This run uses the ASAP7 PDK with modified .lib files. The gates' delay, capacitance and power values were changed, so the results differ from those of the original ASAP7. The other PDK files (.lef, .gds, wire RC) are unchanged.

===== config.mk =====
export PLATFORM = asap7
export DESIGN_NAME = id_ex_stage
export DESIGN_NICKNAME = d
export VERILOG_FILES = /design/src/rtl/id_ex_stage.sv
export SDC_FILE = /design/constraint.sdc
export NUM_CORES = 1
export LEC_CHECK = 0
export BUFFER_PORTS_ARGS = -buffer_cell BUFx2_ASAP7_75t_R
export CORE_ASPECT_RATIO = 0.9
export CORE_MARGIN = 0.75
export CORE_UTILIZATION = 61
export CORNER = TC
export DETAILED_ROUTE_END_ITERATION = 7
export GPL_ROUTABILITY_DRIVEN = 0
export PLACE_DENSITY = 0.89
export SLEW_MARGIN = 10
export SYNTH_ARGS = -nofsm -noshare
export SYNTH_HDL_FRONTEND = slang
export SYNTH_SLANG_ARGS = --single-unit
export TC_NLDM_LIB_FILES = /design/modified/asap7sc7p5t_AO_RVT_TT_nldm_211120.lib /design/modified/asap7sc7p5t_INVBUF_RVT_TT_nldm_220122.lib /design/modified/asap7sc7p5t_OA_RVT_TT_nldm_211120.lib /design/modified/asap7sc7p5t_SIMPLE_RVT_TT_nldm_211120.lib /design/modified/asap7sc7p5t_SEQ_RVT_TT_nldm_220123.lib

===== constraint.sdc =====
# times in ps, capacitances in fF
create_clock -name clk -period 300 [get_ports clk]
set_input_delay 30 -clock clk [delete_from_list [all_inputs] [get_ports clk]]
set_output_delay 30 -clock clk [all_outputs]
set_load 5 [all_outputs]

===== src/rtl/id_ex_stage.sv =====
// ID/EX pipeline register with load-use hazard detection, bubble injection and flush.
// Optional perf counters (bubbles, flushed instructions) when ID_EX_PERF_EN is defined.
module id_ex_stage #(
    parameter int unsigned DATA_W = 32,
    parameter int unsigned REG_AW = 5,
    parameter int unsigned CNT_W  = 16
) (
    input  logic              clk,
    input  logic              rst_n,
    input  logic              id_valid_i,
    input  logic [7:0]        id_ctrl_i,
    input  logic [DATA_W-1:0] id_pc_i,
    input  logic [DATA_W-1:0] id_rd1_i,
    input  logic [DATA_W-1:0] id_rd2_i,
    input  logic [DATA_W-1:0] id_imm_i,
    input  logic [REG_AW-1:0] id_rs1_i,
    input  logic [REG_AW-1:0] id_rs2_i,
    input  logic [REG_AW-1:0] id_rd_i,
    input  logic [3:0]        id_funct_i,
    input  logic              flush_i,
    output logic              stall_o,
    output logic              ex_valid_o,
    output logic [7:0]        ex_ctrl_o,
    output logic [DATA_W-1:0] ex_pc_o,
    output logic [DATA_W-1:0] ex_rd1_o,
    output logic [DATA_W-1:0] ex_rd2_o,
    output logic [DATA_W-1:0] ex_imm_o,
    output logic [REG_AW-1:0] ex_rs1_o,
    output logic [REG_AW-1:0] ex_rs2_o,
    output logic [REG_AW-1:0] ex_rd_o,
    output logic [3:0]        ex_funct_o
`ifdef ID_EX_PERF_EN
    ,
    output logic [CNT_W-1:0]  bubble_cnt_o,
    output logic [CNT_W-1:0]  flush_cnt_o
`endif
);

    localparam int unsigned MemReadBit = 4;

    if (CNT_W == 0) begin : g_bad_cnt_w
        $error("CNT_W must be at least 1");
    end

    logic              ex_valid_q, ex_valid_d;
    logic [7:0]        ex_ctrl_q, ex_ctrl_d;
    logic [DATA_W-1:0] ex_pc_q, ex_rd1_q, ex_rd2_q, ex_imm_q;
    logic [REG_AW-1:0] ex_rs1_q, ex_rs2_q, ex_rd_q;
    logic [3:0]        ex_funct_q;

    logic rd_match;
    logic lu;
    logic load;

    assign rd_match = (ex_rd_q == id_rs1_i) || (ex_rd_q == id_rs2_i);
    assign lu       = ex_valid_q && ex_ctrl_q[MemReadBit] && id_valid_i
                      && (ex_rd_q != '0) && rd_match;
    assign stall_o  = rst_n && lu && !flush_i;
    assign load     = id_valid_i && !flush_i && !lu;

    // A bubble zeroes the whole control bundle so EX/MEM sees no side effects.
    always_comb begin
        ex_valid_d = load;
        ex_ctrl_d  = load ? id_ctrl_i : 8'h00;
    end

    always_ff @(posedge clk or negedge rst_n) begin
        if (!rst_n) begin
            ex_valid_q <= 1'b0;
            ex_ctrl_q  <= 8'h00;
        end else begin
            ex_valid_q <= ex_valid_d;
            ex_ctrl_q  <= ex_ctrl_d;
        end
    end

    // Data fields only move on a real load; a bubble leaves them untouched.
    always_ff @(posedge clk or negedge rst_n) begin
        if (!rst_n) begin
            ex_pc_q    <= '0;
            ex_rd1_q   <= '0;
            ex_rd2_q   <= '0;
            ex_imm_q   <= '0;
            ex_rs1_q   <= '0;
            ex_rs2_q   <= '0;
            ex_rd_q    <= '0;
            ex_funct_q <= '0;
        end else if (load) begin
            ex_pc_q    <= id_pc_i;
            ex_rd1_q   <= id_rd1_i;
            ex_rd2_q   <= id_rd2_i;
            ex_imm_q   <= id_imm_i;
            ex_rs1_q   <= id_rs1_i;
            ex_rs2_q   <= id_rs2_i;
            ex_rd_q    <= id_rd_i;
            ex_funct_q <= id_funct_i;
        end
    end

    assign ex_valid_o = ex_valid_q;
    assign ex_ctrl_o  = ex_ctrl_q;
    assign ex_pc_o    = ex_pc_q;
    assign ex_rd1_o   = ex_rd1_q;
    assign ex_rd2_o   = ex_rd2_q;
    assign ex_imm_o   = ex_imm_q;
    assign ex_rs1_o   = ex_rs1_q;
    assign ex_rs2_o   = ex_rs2_q;
    assign ex_rd_o    = ex_rd_q;
    assign ex_funct_o = ex_funct_q;

`ifdef ID_EX_PERF_EN
    logic             bubble_inc, flush_inc;
    logic [CNT_W-1:0] bubble_cnt_q, bubble_cnt_d;
    logic [CNT_W-1:0] flush_cnt_q, flush_cnt_d;

    assign bubble_inc = lu && !flush_i;
    assign flush_inc  = flush_i && id_valid_i;

    // Saturating counters: hold at all-ones instead of wrapping.
    always_comb begin
        bubble_cnt_d = bubble_cnt_q;
        flush_cnt_d  = flush_cnt_q;
        if (bubble_inc && (bubble_cnt_q != '1)) begin
            bubble_cnt_d = bubble_cnt_q + 1'b1;
        end
        if (flush_inc && (flush_cnt_q != '1)) begin
            flush_cnt_d = flush_cnt_q + 1'b1;
        end
    end

    always_ff @(posedge clk or negedge rst_n) begin
        if (!rst_n) begin
            bubble_cnt_q <= '0;
            flush_cnt_q  <= '0;
        end else begin
            bubble_cnt_q <= bubble_cnt_d;
            flush_cnt_q  <= flush_cnt_d;
        end
    end

    assign bubble_cnt_o = bubble_cnt_q;
    assign flush_cnt_o  = flush_cnt_q;
`endif

endmodule


===== asap7_excerpts/config.mk =====
# From asap7/config.mk (excerpt)
# The design's config.mk overrides what is set with ?=.
export DONT_USE_CELLS          = *x1p*_ASAP7* *xp*_ASAP7*
export DONT_USE_CELLS          += SDF* ICG*
export PLACE_DENSITY ?= 0.60
export MIN_ROUTING_LAYER       ?= M2
export MIN_CLK_ROUTING_LAYER   ?= M4
export MAX_ROUTING_LAYER       ?= M7

===== asap7_excerpts/tech.lef =====
# From asap7/lef/asap7_tech_1x_201209.lef (excerpt)
LAYER M2
  TYPE ROUTING ;
  DIRECTION HORIZONTAL ;
  WIDTH 0.018 ;
  PITCH 0.045 0.036 ;
END M2
LAYER M3
  TYPE ROUTING ;
  DIRECTION VERTICAL ;
  PITCH 0.036 ;
  WIDTH 0.018 ;
END M3
LAYER M4
  TYPE ROUTING ;
  DIRECTION HORIZONTAL ;
  PITCH 0.048 ;
  WIDTH 0.024 ;
END M4
LAYER M5
  TYPE ROUTING ;
  DIRECTION VERTICAL ;
  PITCH 0.048 ;
  WIDTH 0.024 ;
END M5
LAYER M6
  TYPE ROUTING ;
  DIRECTION HORIZONTAL ;
  PITCH 0.064 ;
  WIDTH 0.032 ;
END M6
LAYER M7
  TYPE ROUTING ;
  DIRECTION VERTICAL ;
  PITCH 0.064 ;
  WIDTH 0.032 ;
  TYPE ROUTING ;
  DIRECTION VERTICAL ;
END M7
# From asap7/lef/asap7sc7p5t_28_R_1x_220121a.lef (excerpt)
SITE asap7sc7p5t
  CLASS CORE ;
  SIZE 0.054 BY 0.270 ;
END asap7sc7p5t

===== asap7_excerpts/setRC.tcl =====
# From asap7/setRC.tcl (excerpt)
# Resistance in kohm and capacitance in fF, per um of wire. Final timing uses extracted values instead.
set_layer_rc -layer M2 -resistance 4.62311E-02 -capacitance 1.84542E-01
set_layer_rc -layer M3 -resistance 3.63251E-02 -capacitance 1.53955E-01
set_layer_rc -layer M4 -resistance 2.03083E-02 -capacitance 1.89434E-01
set_layer_rc -layer M5 -resistance 1.93005E-02 -capacitance 1.71593E-01
set_layer_rc -layer M6 -resistance 1.18619E-02 -capacitance 1.76146E-01
set_layer_rc -layer M7 -resistance 1.25311E-02 -capacitance 1.47030E-01
set_wire_rc -signal -resistance 3.23151E-02 -capacitance 1.73323E-01
set_wire_rc -clock -resistance 5.13971E-02 -capacitance 1.44549E-01

===== asap7_excerpts/modified/cells.lib =====
/* modified .lib (not the original values) */
/* An excerpt, not the whole library; the values are the modified ones that the flow read. It holds,
   for a selection of cell families, the type with the most instances after synthesis of run 1. It
   also covers part of the worst setup path after synthesis of run 1. Delay tables are given for
   some arcs of that path, cut to the rows and columns near its slews and loads. Of an arc's
   conditions, only those that set its delay on the path are kept. Further tables are examples, with
   their first few index points only. All files have the units and conditions of the first. Other
   cells, attributes and tables are omitted. */
/* /design/modified/asap7sc7p5t_AO_RVT_TT_nldm_211120.lib (modified) */
library (asap7sc7p5t_AO_RVT_TT_nldm_211120) {
  delay_model : table_lookup;
  capacitive_load_unit (1,ff);
  leakage_power_unit : "1pW";
  time_unit : "1ps";
  voltage_unit : "1V";
  nom_voltage : 0.7;
  lu_table_template (delay_template_7x7_x1) {
    variable_1 : input_net_transition;
    variable_2 : total_output_net_capacitance;
  }
  cell (AO21x1_ASAP7_75t_R) {
    area : 0.08748;
    leakage_power () {
      value : 197.773;
    }
    pin (Y) {
      direction : output;
      function : "(A1 * A2) + (B)";
      timing () {
        related_pin : "B";
        timing_sense : positive_unate;
        timing_type : combinational;
        when : "(!A1 * A2)";
        cell_fall (delay_template_7x7_x1) {
          index_1 ("10, 20, 40");
          index_2 ("0.72, 1.44");
          values ( \
            "14.338, 16.3214", \
            "16.0013, 17.9716", \
            "18.8121, 20.8488" \
          );
        }
      }
    }
    pin (A1) {
      direction : input;
      capacitance : 0.500422;
    }
    pin (A2) {
      direction : input;
      capacitance : 0.513018;
    }
    pin (B) {
      direction : input;
      capacitance : 0.513663;
    }
  }
}
/* /design/modified/asap7sc7p5t_INVBUF_RVT_TT_nldm_220122.lib (modified) */
library (asap7sc7p5t_INVBUF_RVT_TT_nldm_211120) {
  lu_table_template (delay_template_7x7_x1) {
    variable_1 : input_net_transition;
    variable_2 : total_output_net_capacitance;
  }
  cell (BUFx2_ASAP7_75t_R) {
    area : 0.0729;
    leakage_power () {
      value : 264.666;
    }
    pin (Y) {
      direction : output;
      function : "A";
      timing () {
        related_pin : "A";
        timing_sense : positive_unate;
        timing_type : combinational;
        cell_fall (delay_template_7x7_x1) {
          index_1 ("5, 10");
          index_2 ("2.88, 5.76");
          values ( \
            "15.9231, 19.8176", \
            "17.1863, 21.0812" \
          );
        }
      }
    }
    pin (A) {
      direction : input;
      capacitance : 0.737305;
    }
  }
  cell (INVx1_ASAP7_75t_R) {
    area : 0.04374;
    leakage_power () {
      value : 76.2266;
    }
    pin (Y) {
      direction : output;
      function : "!A";
      timing () {
        related_pin : "A";
        timing_sense : negative_unate;
        timing_type : combinational;
        cell_rise (delay_template_7x7_x1) {
          index_1 ("5, 10, 20");
          index_2 ("0.72, 1.44");
          values ( \
            "6.69994, 9.54601", \
            "8.43838, 11.2674", \
            "11.2454, 14.8105" \
          );
        }
      }
    }
    pin (A) {
      direction : input;
      capacitance : 0.706718;
    }
  }
}
/* /design/modified/asap7sc7p5t_SIMPLE_RVT_TT_nldm_211120.lib (modified) */
library (asap7sc7p5t_SIMPLE_RVT_TT_nldm_211120) {
  lu_table_template (delay_template_7x7_x1) {
    variable_1 : input_net_transition;
    variable_2 : total_output_net_capacitance;
  }
  power_lut_template (power_template_7x7_x1) {
    variable_1 : input_transition_time;
    variable_2 : total_output_net_capacitance;
  }
  cell (AND3x1_ASAP7_75t_R) {
    area : 0.08748;
    leakage_power () {
      value : 166.254;
    }
    pin (Y) {
      direction : output;
      function : "(A * B * C)";
      internal_power () {
        related_pin : "C";
        rise_power (power_template_7x7_x1) {
          index_1 ("5, 10");
          index_2 ("0.72, 1.44");
          values ( \
            "0.0682664, 0.0712442", \
            "0.0660215, 0.0688629" \
          );
        }
      }
    }
    pin (A) {
      direction : input;
      capacitance : 0.560267;
    }
    pin (B) {
      direction : input;
      capacitance : 0.525364;
    }
    pin (C) {
      direction : input;
      capacitance : 0.524675;
    }
  }
  cell (AND5x2_ASAP7_75t_R) {
    area : 0.2916;
    pin (Y) {
      direction : output;
      function : "(A * B * C * D * E)";
      timing () {
        related_pin : "E";
        timing_sense : positive_unate;
        timing_type : combinational;
        cell_fall (delay_template_7x7_x1) {
          index_1 ("10, 20");
          index_2 ("5.76, 11.52");
          values ( \
            "35.214, 44.6785", \
            "38.4912, 47.9567" \
          );
        }
      }
    }
    pin (A) {
      direction : input;
      capacitance : 0.947544;
    }
    pin (B) {
      direction : input;
      capacitance : 0.901522;
    }
    pin (C) {
      direction : input;
      capacitance : 0.928927;
    }
    pin (D) {
      direction : input;
      capacitance : 0.900237;
    }
    pin (E) {
      direction : input;
      capacitance : 0.888187;
    }
  }
  cell (NAND2x1_ASAP7_75t_R) {
    area : 0.08748;
    leakage_power () {
      value : 170.61;
    }
    pin (Y) {
      direction : output;
      function : "(!A) + (!B)";
      timing () {
        related_pin : "A";
        timing_sense : negative_unate;
        timing_type : combinational;
        cell_rise (delay_template_7x7_x1) {
          index_1 ("5, 10, 20");
          index_2 ("0.72, 1.44");
          values ( \
            "6.22626, 8.00478", \
            "7.2555, 9.0924", \
            "9.45042, 11.2527" \
          );
        }
      }
    }
    pin (A) {
      direction : input;
      capacitance : 1.30704;
    }
    pin (B) {
      direction : input;
      capacitance : 1.30724;
    }
  }
  cell (NOR2x1_ASAP7_75t_R) {
    area : 0.08748;
    leakage_power () {
      value : 194.489;
    }
    pin (Y) {
      direction : output;
      function : "(!A * !B)";
      timing () {
        related_pin : "A";
        timing_sense : negative_unate;
        timing_type : combinational;
        cell_rise (delay_template_7x7_x1) {
          index_1 ("10, 20");
          index_2 ("1.44, 2.88, 5.76");
          values ( \
            "12.2565, 17.2589, 27.1572", \
            "14.693, 19.7223, 29.6454" \
          );
        }
      }
    }
    pin (A) {
      direction : input;
      capacitance : 1.06144;
    }
    pin (B) {
      direction : input;
      capacitance : 1.07821;
    }
  }
  cell (OR3x2_ASAP7_75t_R) {
    area : 0.10206;
    pin (Y) {
      direction : output;
      function : "(A) + (B) + (C)";
      timing () {
        related_pin : "B";
        timing_sense : positive_unate;
        timing_type : combinational;
        cell_fall (delay_template_7x7_x1) {
          index_1 ("10, 20");
          index_2 ("1.44, 2.88, 5.76, 11.52");
          values ( \
            "19.8355, 22.1596, 25.8653, 32.0508", \
            "21.1644, 23.4893, 27.2027, 33.3966" \
          );
        }
      }
    }
    pin (A) {
      direction : input;
      capacitance : 0.739325;
    }
    pin (B) {
      direction : input;
      capacitance : 0.68889;
    }
    pin (C) {
      direction : input;
      capacitance : 0.725588;
    }
  }
  cell (OR4x1_ASAP7_75t_R) {
    area : 0.10206;
    leakage_power () {
      value : 211.408;
    }
    pin (Y) {
      direction : output;
      function : "(A) + (B) + (C) + (D)";
      internal_power () {
        related_pin : "D";
        rise_power (power_template_7x7_x1) {
          index_1 ("5, 10, 20");
          index_2 ("0.72, 1.44, 2.88");
          values ( \
            "0.0817659, 0.08513, 0.08806", \
            "0.0791523, 0.0823558, 0.0854309", \
            "0.0757773, 0.078106, 0.0809047" \
          );
        }
      }
    }
    pin (A) {
      direction : input;
      capacitance : 0.745219;
    }
    pin (B) {
      direction : input;
      capacitance : 0.689819;
    }
    pin (C) {
      direction : input;
      capacitance : 0.684721;
    }
    pin (D) {
      direction : input;
      capacitance : 0.70904;
    }
  }
  cell (TIEHIx1_ASAP7_75t_R) {
    area : 0.04374;
    leakage_power () {
      value : 2.1307;
    }
    pin (H) {
      direction : output;
      function : "1";
    }
  }
  cell (XNOR2x2_ASAP7_75t_R) {
    area : 0.16038;
    leakage_power () {
      value : 513.285;
    }
    pin (Y) {
      direction : output;
      function : "(A * B) + (!A * !B)";
      timing () {
        related_pin : "A";
        timing_sense : positive_unate;
        timing_type : combinational;
        when : "B";
        cell_rise (delay_template_7x7_x1) {
          index_1 ("5, 10, 20");
          index_2 ("1.44, 2.88");
          values ( \
            "15.4174, 18.0193", \
            "16.2303, 18.8319", \
            "17.8131, 20.4061" \
          );
        }
      }
    }
    pin (A) {
      direction : input;
      capacitance : 1.27418;
    }
    pin (B) {
      direction : input;
      capacitance : 1.23186;
    }
  }
}
/* /design/modified/asap7sc7p5t_SEQ_RVT_TT_nldm_220123.lib (modified) */
library (asap7sc7p5t_SEQ_RVT_TT_nldm_220123) {
  lu_table_template (delay_template_7x7) {
    variable_1 : input_net_transition;
    variable_2 : total_output_net_capacitance;
  }
  power_lut_template (passive_power_template_7x1) {
    variable_1 : input_transition_time;
  }
  cell (DFFASRHQNx1_ASAP7_75t_R) {
    area : 0.37908;
    leakage_power () {
      value : 409.748;
    }
    pin (QN) {
      direction : output;
      function : "IQN";
      timing () {
        related_pin : "CLK";
        timing_sense : non_unate;
        timing_type : rising_edge;
        cell_fall (delay_template_7x7) {
          index_1 ("5, 10");
          index_2 ("1.44, 2.88, 5.76");
          values ( \
            "34.8798, 40.3297, 48.3872", \
            "35.9147, 41.3672, 49.4247" \
          );
        }
      }
    }
    pin (CLK) {
      direction : input;
      capacitance : 0.490673;
      internal_power () {
        when : "(!D * !RESETN * !SETN * !QN)";
        rise_power (passive_power_template_7x1) {
          index_1 ("5, 10");
          values ( \
            "0.168219, 0.166388" \
          );
        }
      }
    }
    pin (D) {
      direction : input;
      capacitance : 0.59538;
    }
    pin (RESETN) {
      direction : input;
      capacitance : 0.784177;
    }
    pin (SETN) {
      direction : input;
      capacitance : 1.14422;
    }
    ff (IQN,IQNN) {
      clear : "!SETN";
      clocked_on : "CLK";
      next_state : "!D";
      preset : "!RESETN";
    }
  }
}

(results with the modified .lib)
# The excerpt's cells in the synthesized netlist of run 1

Cells by type:

| cell             | number | area (sq um) |
|---|---|---|
| INVx1            | 305    | 13.341 |
| OR4x1            | 294    | 30.006 |
| AND3x1           | 172    | 15.047 |
| DFFASRHQNx1      | 156    | 59.136 |
| AO21x1           | 148    | 12.947 |
| BUFx2            | 130    | 9.477 |
| XNOR2x2          | 10     | 1.604 |
| AND5x2           | 3      | 0.875 |
| NAND2x1          | 2      | 0.175 |
| OR3x2            | 1      | 0.102 |
| NOR2x1           | 1      | 0.087 |
| TIEHIx1          | 1      | 0.044 |
| other types (11) | 360    | 45.665 |
| total            | 1,583  | 188.505 |

# Slew, load and delay along the worst setup path after synthesis of run 1

Ideal clock, no wire load.

Path kind: register -> output
Launch clock arrival: 0.0 ps

Arc by arc:

| cell        | pins      | edges        | input slew (ps) | load (fF) | arc delay (ps) |
|---|---|---|---|---|---|
| DFFASRHQNx1 | CLK to QN | rise to fall | 0.0             | 1.66      | 34.7 |
| BUFx6f      | A to Y    | fall to fall | 17.6            | 8.23      | 17.9 |
| AND5x2      | E to Y    | fall to fall | 10.4            | 3.16      | 31.1 |
| OR3x2       | B to Y    | fall to fall | 15.6            | 4.57      | 25.1 |
| AO21x1      | B to Y    | fall to fall | 14.1            | 0.74      | 15.1 |
| BUFx2       | A to Y    | fall to fall | 6.5             | 5.62      | 20.0 |
| NOR2x1      | A to Y    | fall to rise | 17.1            | 5.00      | 26.3 |

Data arrival time: 170.2 ps
Required time: 270.0 ps
Setup slack: 99.8 ps

(results with the modified .lib)
==> metrics.md, run 1 <==
| Metric | Value |
|---|---|
| Status | finished, final reports clean |
| Fin util | 74.27% |
| Routed wire per std cell | 2.459 um |
| Dpl hpwl | 2979 um |
| Crit path DAT | 259 ps |
| CTS Buf Count | 17 |
| Vias in the first global route | 16850 |
| Die width | 20.03 um |
| Crit path time final | 289.3 ps |
| Placement row count | 61 |
| CP required | 270 ps |
| Share of layout cells above drive strength 1 | 33.22% |
| Vias per inst | 8.298 |
| XOR/XNOR share of the synthesized area | 1.756% |
| Largest net degree at the start of global routing | 150 |
| Post-synthesis adder-cell area fraction | 0% |
| Design area | 226.6 sq um |
| CP Launch Type | flop |
| CP peak stage delay | 54 ps |
| P_leak | 291.3 nW |
| Io pins | 316 |
| Maxcap violations | 0 |
| Yosys top cell by area | DFFASRHQNx1 |
| Simple-gate share of the synthesized area | 32.56% |
| CP cell instances | BUFx3 > XNOR2x2 > OR5x1 > AO21x2 > NOR2x1 > BUFx2 |
| DR iter-0 viols | 782 |
| Antenna Diode Count | 0 |
| Final setup fails | 0 |
| Most instantiated cells after synthesis | INVx1, OR4x1, AND3x1, DFFASRHQNx1, AO21x1 |
| Area share of the largest cell type after synthesis | 31.37% |
| Final ANT Viol Nets | 0 |
| Routed Wire Length | 5423 um |
| Clk sinks | 156 |
| Least-Margin Pin Slew | 287.9 ps |
| Core area | 305.1 sq um |
| Syn. warnings | 1 |
| RSZ-0062 raised after global routing | no |
| Most common cell in the netlist | INVx1 |
| Crit-path max FO | 10 |
| Clock slew at reported path FFs | 15 ps |
| Input/output buffers | 315 |
| Area grow syn2layout | 20.19% |
| Crit Path Class | flop to primary output |
| Predominant post-synthesis flop cell | DFFASRHQNx1 |
| Part of the Yosys area used for sequential elements | 31.37% |
| Clock latency on the worst-skew pair | 71 ps |
| Critical Path End Type | primary output |
| Ranking of synthesized cells by area | DFFASRHQNx1, OR4x1, AOI22x1 |
| Setup TNS | 0 ps |
| CTS H-tree depth | 4 |
| Clock Path Buffers | 2 |
| Max_slew headroom | 10.05% |
| Syn_area_per_cell | 0.1191 sq um |
| Full die area | 364.0 sq um |
| First-pass GRT wire length | 8377 um |
| Placed Instance Area | 209.3 sq um |
| Final period utilization | 96.42% |
| Mapped cell area | 188.5 sq um |
| Max Slew Vio Count | 0 |
| Global Route Usage Sum | 17.48% |
| TritonRoute pass-1 iters | 4 |
| Nets | 2230 |
| Fraction of registers with async set/reset | 100.0% |
| Worst hold path type | input pin to flop |
| Post-synthesis register bit count | 156 |
| Total gr overflow | 0 |
| Root Driver | BUFx4 |
| Skew final | 5.663 ps |
| Area fraction in compound gates after synthesis | 18.24% |
| Largest family of logic cells by synthesized area | simple AND/OR/NAND/NOR gates |
| Die Y | 18.18 um |
| Fmax | 3457 MHz |
| Starting Density | 61.79% |
| DRC violations left | 0 |
| Max VDD drop | 0.004490 V |
| Final hold vios | 0 |
| Vias | 18300 |
| Pwr/cell area | 7872 mW/mm^2 |
| Slowest cell on crit path | DFFASRHQNx1 |
| Cells after Synth | 1583 |
| Netlist cell types | 23 |
| TritonCTS clock tree | done |
power breakdown:
| group | internal (mW) | switching [mW] | leakage [nW] | total (mW) |
|---|---|---|---|---|
| Combinational | 0.262 | 0.585 | 240 | 0.846 |
| Clock | 0.178 | 0.270 | 12.0 | 0.448 |
| Sequential | 0.405 | 0.0842 | 39.1 | 0.489 |
| Total | 0.845 | 0.938 | 291 | 1.78 |
kinds of logic after synthesis:
kind of cell	Yosys count
AO/OA/AOI/OAI	295
other	1
AND/OR/NAND/NOR	608
XOR/XNOR	20
buffers and inverters	503
flip-flops	156
timing repair:
action / in CTS / in global routing
endpoints found under the setup margin: 1 / 1
hold buffers: 158 / 4
pin swaps: 0 / 1
endpoints found under the hold margin: 170 / 6
resized for setup: 0 / 1
setup buffers: 1 / 10
worst max-delay path, delay by kind of cell, from the launching register on:
kind	cells	cell delay, ps
and+or+nand+nor	2	42
AOI/OAI and AO/OA	1	26
xor gates and xnor gates	1	23
DFF	1	54
buffers and inverters	2	41
state kept, by name (all words and copies together) (netlist names):
| signal | cells |
|---|---|
| ex_imm_o | 32 |
| ex_pc_o | 32 |
| ex_rd1_o | 32 |
| ex_rd2_o | 32 |
| ex_ctrl_o | 8 |
| ex_rd_o | 5 |
| ex_rs1_o | 5 |
| ex_rs2_o | 5 |
| ex_funct_o | 4 |
| ex_valid_o | 1 |
through the flow:
step | hold slack, ps | std cells | power [mW] | setup WS, ps
5_1_grt | 0.1657 | 2205 | 1.832 | 3.026
2_1_floorplan | 17.30 | 1738 | 1.102 | 99.79
3_5_place_dp | 47.27 | 2001 | 1.289 | 70.29
3_3_place_gp | 46.86 | 2001 | 1.277 | 72.15
4_1_cts | 0.1821 | 2191 | 1.756 | 0.3516
6_report | 2.359 | 2205 | 1.784 | 10.74
worst paths after layout:
| kind | start | endpoint | slack [ps] | cells after the start |
|---|---|---|---|---|
| setup / recovery | ex_rd_o[4] | stall_o | 11 | 6 |
| hold / removal | id_pc_i[8] | ex_pc_o[8] | 2 | 3 |
| setup reg to reg | ex_rd_o[0] | ex_rd1_o[27] | 36 | 6 |
| hold reg to reg | ex_funct_o[3] | ex_funct_o[3] | 48 | 2 |
| max in group asynchronous | rst_n | ex_rd2_o[31] | 192 | 4 |
| min in group asynchronous | rst_n | ex_pc_o[23] | 3 | 4 |
cells in the final DEF, fill, tap and decap left out, types with 4 or more instances in the layout:
master         n
XNOR2x2       10
OR4x1        294
AND3x4        13
TIEHIx1      156
AOI22x1      147
INVx3          5
AND3x1       172
BUFx10        25
XOR2x1         7
BUFx3         19
BUFx2        475
AO21x1       147
AND3x2       117
BUFx6f         7
BUFx4f         4
INVx1        307
DFFASRHQNx1  156
metal layers:
metal / vias up / wire (um) / track usage [%]
M1: 6413 / - / -
M2: 9326 / 1473 / 38.21
M3: 2271 / 2742 / 37.51
M4: 286 / 985 / 5.301
M5: 2 / 221 / 4.317
M6: 0 / 0 / 0
M7: - / 0 / 0
layout make-up:
class                   instances  area, sq um
flip-flops and latches        156        59.14
multi-input cells             923        99.09
well taps                     122        3.558
clock buffers                  23        4.068
fillers                      1378        78.48
repair buffers                512        40.02
tie cells                     156        6.823
clock inverters                 8       0.4666
inverters                     305        13.41
No activity file was read; power rests on OpenSTA's default activity.
==> inputs of run 2 (changes only) <==
--- a/config.mk
+++ b/config.mk
@@ -8,11 +8,9 @@
 export BUFFER_PORTS_ARGS = -buffer_cell BUFx2_ASAP7_75t_R
 export CORE_ASPECT_RATIO = 0.9
 export CORE_MARGIN = 0.75
-export CORE_UTILIZATION = 61
+export CORE_UTILIZATION = 35
 export CORNER = TC
 export DETAILED_ROUTE_END_ITERATION = 7
-export GPL_ROUTABILITY_DRIVEN = 0
-export PLACE_DENSITY = 0.89
 export SLEW_MARGIN = 10
 export SYNTH_ARGS = -nofsm -noshare
 export SYNTH_HDL_FRONTEND = slang
(results with the modified .lib)
==> run 2 against run 1 <==
  * First-iteration DRC count decreased by 43%
  * Hold slack improved by 2.3 ps
  * Register-to-register slack improved by 11 ps
  * Clock power is 32% higher
  * Maximum frequency decreased by 0.32%
  * Critical path depth fell by 1
  * Clock skew up 3.4 ps
  * Sequential power about the same
  * Critical path type unchanged
  * Largest cell class unchanged
==> metrics.md, run 2 (synthesis gave the netlist of run 1 again) <==
| Metric | Value |
|---|---|
| Clk sinks | 156 (unchanged) |
| Most frequent cells in the layout | BUFx2, INVx1, OR4x1 |
| Vias | 18000 (-1.6%) |
| Fmax | 3446 MHz (-0.32%) |
| Status | finished, final reports clean |
| Pre-CTS WS | 64.87 ps (-5.423 ps) |
| Input/output buffers | 315 (unchanged) |
| TritonRoute pass-1 iters | 5 (+1) |
| Crit path time final | 290.2 ps (+0.9197 ps) |
| CP Launch Type | flop |
| Die width | 25.96 um (+30%) |
| RSZ-0062 raised after global routing | no |
| CTS Buf Count | 17 (unchanged) |
| Routed wire per std cell | 2.683 um (+9.1%) |
| Critical Path End Type | primary output |
| Antenna Diode Count | 0 (unchanged) |
| Crit-path max FO | 10 (unchanged) |
| Nets | 2242 (+0.54%) |
| Starting Density | 35.31% (-26 points) |
| Max VDD drop | 0.003796 V (-15%) |
| Least-Margin Pin Slew | 273.9 ps (-13.96 ps) |
| Routed Wire Length | 6059 um (+12%) |
| Max_slew headroom | 14.41% (+4.4 points) |
| Root Driver | BUFx8 |
| Crit Path Class | flop to primary output |
| Area grow syn2layout | 22.63% |
| Skew final | 9.104 ps (+3.441 ps) |
| Clock Path Buffers | 2 (unchanged) |
| Share of layout cells above drive strength 1 | 33.64% (+0.41 points) |
| Dpl hpwl | 3498 um (+17%) |
| Global Route Usage Sum | 11.69% (-5.8 points) |
| Final setup fails | 0 (unchanged) |
| Fill cells | 2726 (+98%) |
| Crit path DAT | 260 ps (about the same) |
| Pwr/cell area | 8371 mW/mm^2 (+6.3%) |
| DRC violations left | 0 (unchanged) |
| Largest net degree at the start of global routing | 148 (-1.3%) |
| First-pass GRT wire length | 9118 um (+8.8%) |
| Clock latency on the worst-skew pair | 70 ps (about the same) |
| TritonCTS clock tree | done |
| DR iter-0 viols | 449 (-43%) |
| Most common cell after layout, fill and taps aside | BUFx2 |
| Vias per inst | 7.973 (-3.9%) |
| Maxcap violations | 0 (unchanged) |
| Final hold vios | 0 (unchanged) |
| GP Congestion | 0.5461 |
| CTS H-tree depth | 4 (unchanged) |
| Full die area | 610.5 sq um (+68%) |
| Io pins | 316 (unchanged) |
| Worst hold path type | input pin to flop |
| Placement row count | 81 (+33%) |
| Clock slew at reported path FFs | 13 ps (-2 ps) |
| Final ANT Viol Nets | 0 (unchanged) |
| Setup TNS | 0 ps (unchanged) |
| Post-route setup slack | 9.819 ps (-0.9197 ps) |
| Final period utilization | 96.73% (+0.31 points) |
| Die Y | 23.52 um (+29%) |
| Total gr overflow | 0 (unchanged) |
| P_leak | 303.4 nW (+4.1%) |
| Core area | 533.8 sq um (+75%) |
| CP required | 270 ps (about the same) |
| Vias in the first global route | 16980 (+0.77%) |
| Max Slew Vio Count | 0 (unchanged) |
[run 2: cell count changes in the layout (fill, tap and decap cells not counted), sizes merged]
| cell | previous run | this run |
|---|---|---|
| BUF | 535 | 545 |
| INV | 313 | 316 |
[run 2: cell type report]
class,instances,area (sq um),area share [%]
sequential,156,59.14,25.58
timing repair buffer,524,41.45,17.93
inverter,305,13.41,5.803
tap,162,4.724,2.044
tie,156,6.823,2.952
clock inverter,11,0.7727,0.3343
clock buffer,21,5.774,2.498
multi-input combinational,923,99.07,42.86
[run 2: power breakdown]
part	internal [mW]	switching [mW]	total (mW)	leakage [nW]
clock network	0.265	0.328	0.593	18.6
registers	0.406	0.0807	0.487	39.1
logic	0.265	0.590	0.855	246
[run 2: final timing paths]
path                             startpoint      endpoint  slack, ps  cells after the start
worst max-delay path             ex_rd_o[0]       stall_o         10                      5
worst min-delay path            id_rs1_i[4]   ex_rs1_o[4]          5                      3
worst max register to register   ex_rd_o[3]  ex_rd2_o[15]         47                      6
worst min register to register  ex_rs2_o[4]   ex_rs2_o[4]         48                      2
max in group asynchronous             rst_n   ex_imm_o[7]        169                      5
min in group asynchronous             rst_n   ex_pc_o[27]          9                      4
[run 2: worst max-delay path, cell delays in order, from the launching register on]
cell and delay (ps):
DFFASRHQNx1 49, XNOR2x2 28, OR5x1 40, AO21x1 32, NOR2x1 15, BUFx2 21
[run 2: repair_timing]
item / 4_1_cts / 5_1_grt
hold endpoints to repair: 183 / 3
setup buffers: 9 / 3
hold buffers: 157 / 3
gates resized for setup: 0 / 0
endpoints found under the setup margin: 1 / 1
[run 2: per-layer routing]
metal	wire (um)	part of all wire [%]	track usage (%)	vias to the layer above
M4	709	12	3.685	200
M6	0	0	0	0
M3	2997	49	23.81	1435
M5	163	2.7	2.799	0
M1	-	-	-	6437
M7	0	0	0	-
M2	2188	36	26.75	9932
[run 2: stage by stage]
stage	area, sq um	cells	power [mW]	utilization, %	hold WS, ps
floorplan	195.3	1738	1.102	-	17.30
global placement	211.5	2053	1.298	39.62	46.78
detailed placement	211.5	2053	1.306	39.62	47.47
CTS	230.2	2251	1.939	43.13	0.2560
global route	231.2	2258	2.008	43.31	2.153
finish	231.2	2258	1.935	43.31	4.648
==> inputs of run 3 (changes only) <==
==> constraint.sdc (replaced) <==
# times in ps, capacitances in fF
create_clock -name clk -period 300 [get_ports clk]
set_input_delay 60 -clock clk [delete_from_list [all_inputs] [get_ports clk]]
set_output_delay 60 -clock clk [all_outputs]
set_load 5 [all_outputs]
(results with the modified .lib)
==> run 3 against run 2 <==
  * Critical path depth stayed put
  * Clock power hardly changed
  * Final area is 4.6% lower
  * Hold slack better by 0.61 ps
  * Clock skew is 1.2 ps higher
  * Via count is 2.6% lower
  * Sequential share of layout area is 1.2 points higher
  * Sequential power hardly changed
  * Total power is 1.2% lower
  * Wire length is 1.2% lower
  * Combinational power is 2.8% lower
  * Critical endpoint unchanged
==> metrics.md, run 3 (synthesis gave the netlist of run 1 again) <==
| Metric | Value |
|---|---|
| Status | finished, final reports clean |
| Combinational fraction of design power | 43.5% (-0.7 points) |
| CP peak stage delay | 49 ps (about the same) |
| Critical Path End Type | primary output |
| Share of layout cells above drive strength 1 | 28.68% (-5.0 points) |
| Root Driver | BUFx8 |
| Vias | 17530 (-2.6%) |
| Maxcap violations | 0 (unchanged) |
| Crit path time final | 291.5 ps (+1.324 ps) |
| Clock Path Buffers | 2 (unchanged) |
| Dpl hpwl | 3611 um (+3.2%) |
| DR iter-0 viols | 496 (+10%) |
| Switching Share | 51.74% (+0.12 points) |
| Routed wire per std cell | 2.837 um (+5.7%) |
| Placement row count | 81 (unchanged) |
| Core area | 533.8 sq um (unchanged) |
| Worst hold path type | input pin to flop |
| CTS H-tree depth | 4 (unchanged) |
| Max_slew headroom | 1.167% (-13 points) |
| GP Congestion | 0.5532 (+1.3%) |
| Total gr overflow | 0 (unchanged) |
| Worst-case reg-to-reg path depth | 6 (unchanged) |
| Overall power | 1.911 mW (-1.2%) |
| Fmax | 3430 MHz (-0.45%) |
| Vias per inst | 8.306 (+4.2%) |
| Skew final | 10.32 ps (+1.217 ps) |
| Die width | 25.96 um (unchanged) |
| Routed Wire Length | 5989 um (-1.2%) |
| First-pass GRT wire length | 8962 um (-1.7%) |
| WHS Endpoint | ex_ctrl_o[2] |
| Clk sinks | 156 (unchanged) |
| Nets | 2096 (-6.5%) |
| Antenna Diode Count | 0 (unchanged) |
| Final period utilization | 97.17% (+0.44 points) |
| DRC violations left | 0 (unchanged) |
| Clock network power share | 31.1% (+0.5 points) |
| Reg-to-reg endpoint | ex_rd2_o[30] |
| Setup TNS | 0 ps (unchanged) |
| Multi-input logic area | 99.07 sq um (unchanged) |
| Vias in the first global route | 16150 (-4.9%) |
| Final setup fails | 0 (unchanged) |
| Clock latency on the worst-skew pair | 70 ps (about the same) |
| TritonRoute pass-1 iters | 4 (-1) |
| Slowest cell on crit path | DFFASRHQNx1 |
| Crit path DAT | 232 ps (-29 ps) |
| Crit path max-delay family | simple AND/OR/NAND/NOR gates |
| Final ANT Viol Nets | 0 (unchanged) |
| Global Route Usage Sum | 11.59% (-0.10 points) |
| Largest net degree at the start of global routing | 117 (-21%) |
| P_leak | 285.0 nW (-6.1%) |
| Most frequent cells in the layout | BUFx2, INVx1, OR4x1 |
| Flop-to-flop setup slack | 15 ps (-32 ps) |
| Crit Path Class | flop to primary output |
| Max VDD drop | 0.003583 V (-5.6%) |
| Switch Pwr | 0.9889 mW (-1.0%) |
| Clock slew at reported path FFs | 12 ps (about the same) |
| Least-Margin Pin Slew | 316.3 ps (+42.38 ps) |
| Max Slew Vio Count | 0 (unchanged) |
| Internal power | 0.9221 mW (-1.5%) |
| CP cell instances | AND5x2 > OR3x2 > AO21x1 > NOR2x1 > BUFx3 |
| CP required | 240 ps (-30 ps) |
| TritonCTS clock tree | done |
| Pwr/cell area | 8666 mW/mm^2 (+3.5%) |
| Seq. cell area | 59.14 sq um (unchanged) |
| Die Y | 23.52 um (unchanged) |
| CTS Buf Count | 17 (unchanged) |
| Input/output buffers | 315 (unchanged) |
| Io pins | 316 (unchanged) |
| Full die area | 610.5 sq um (unchanged) |
| Area grow syn2layout | 16.99% |
| Sequential share of power | 25.4% (+0.2 points) |
| Worst reg2reg startpoint | ex_rd_o[2] |
| Final hold vios | 0 (unchanged) |
| CP Launch Type | flop |
| Most common cell after layout, fill and taps aside | BUFx2 |
| Fill cells | 2669 (-2.1%) |
| Crit-path max FO | 5 (-5) |
| Hold Crit Start | id_ctrl_i[2] |
| Min-Delay Path Depth | 2 (-1) |
| Starting Density | 35.31% (unchanged) |
| Buf+Inv Stages, Crit Path | 1 (unchanged) |
run 3: area by class of cell:
class                           instances  share of cell area (%)
Sequential cell                       156                   26.81
Tap cell                              162                   2.142
Multi-Input combinational cell        923                   44.92
Clock inverter                         10                  0.3438
Tie cell                              156                   3.094
Inverter                              305                   6.082
Timing Repair Buffer                  378                   13.98
Clock buffer                           21                   2.618
run 3: stage by stage:
step                instance area [sq um]  util, %  cells  hold WS (ps)  setup WS (ps)
floorplan                           195.3        -   1738         45.85          65.07
global placement                    212.6    39.83   2065         46.90          47.01
detailed placement                  212.6    39.83   2065         47.31          43.95
CTS                                 220.4    41.28   2109        0.3954         0.9537
global route                        220.5    41.31   2111        0.1363       -0.04105
finish                              220.5    41.31   2111         5.261          8.495
run 3: per-layer routing:
| metal | wire (um) | vias to the layer above | GRT usage (%) |
|---|---|---|---|
| M2 | 2202 | 9773 | 26.68 |
| M6 | 0 | 0 | 0 |
| M4 | 702 | 208 | 3.970 |
| M5 | 194 | 2 | 3.010 |
| M3 | 2889 | 1407 | 23.04 |
| M1 | - | 6143 | - |
| M7 | 0 | - | 0 |
run 3: worst max path at each step:
stage / start / end / slack [ps] / cells after the start
6_report: ex_rd_o[2] / stall_o / 8 / 5
2_1_floorplan: id_rs2_i[2] / stall_o / 65 / 5
5_1_grt: ex_rd_o[2] / stall_o / -0.04 / 5
3_3_place_gp: ex_rd_o[2] / ex_rd2_o[9] / 47 / 5
4_1_cts: ex_rd_o[3] / stall_o / 1 / 6
3_5_place_dp: ex_rd_o[2] / ex_rd2_o[14] / 44 / 5
run 3: power by group through the flow:
stage	combinational [mW]	clock [mW]	sequential [mW]
floorplan	0.626	0	0.477
global placement	0.808	0	0.494
detailed placement	0.812	0	0.496
CTS	0.829	0.603	0.486
global route	0.867	0.626	0.492
finish	0.831	0.594	0.486
run 3: repair_timing:
| action | CTS | global route |
|---|---|---|
| hold buffers | 1 | 0 |
| pin swaps | 1 | 0 |
| gates resized for setup | 1 | 0 |
| endpoints found under the setup margin | 1 | 1 |
| hold endpoints to repair | 2 | 0 |
| setup buffers | 12 | 2 |
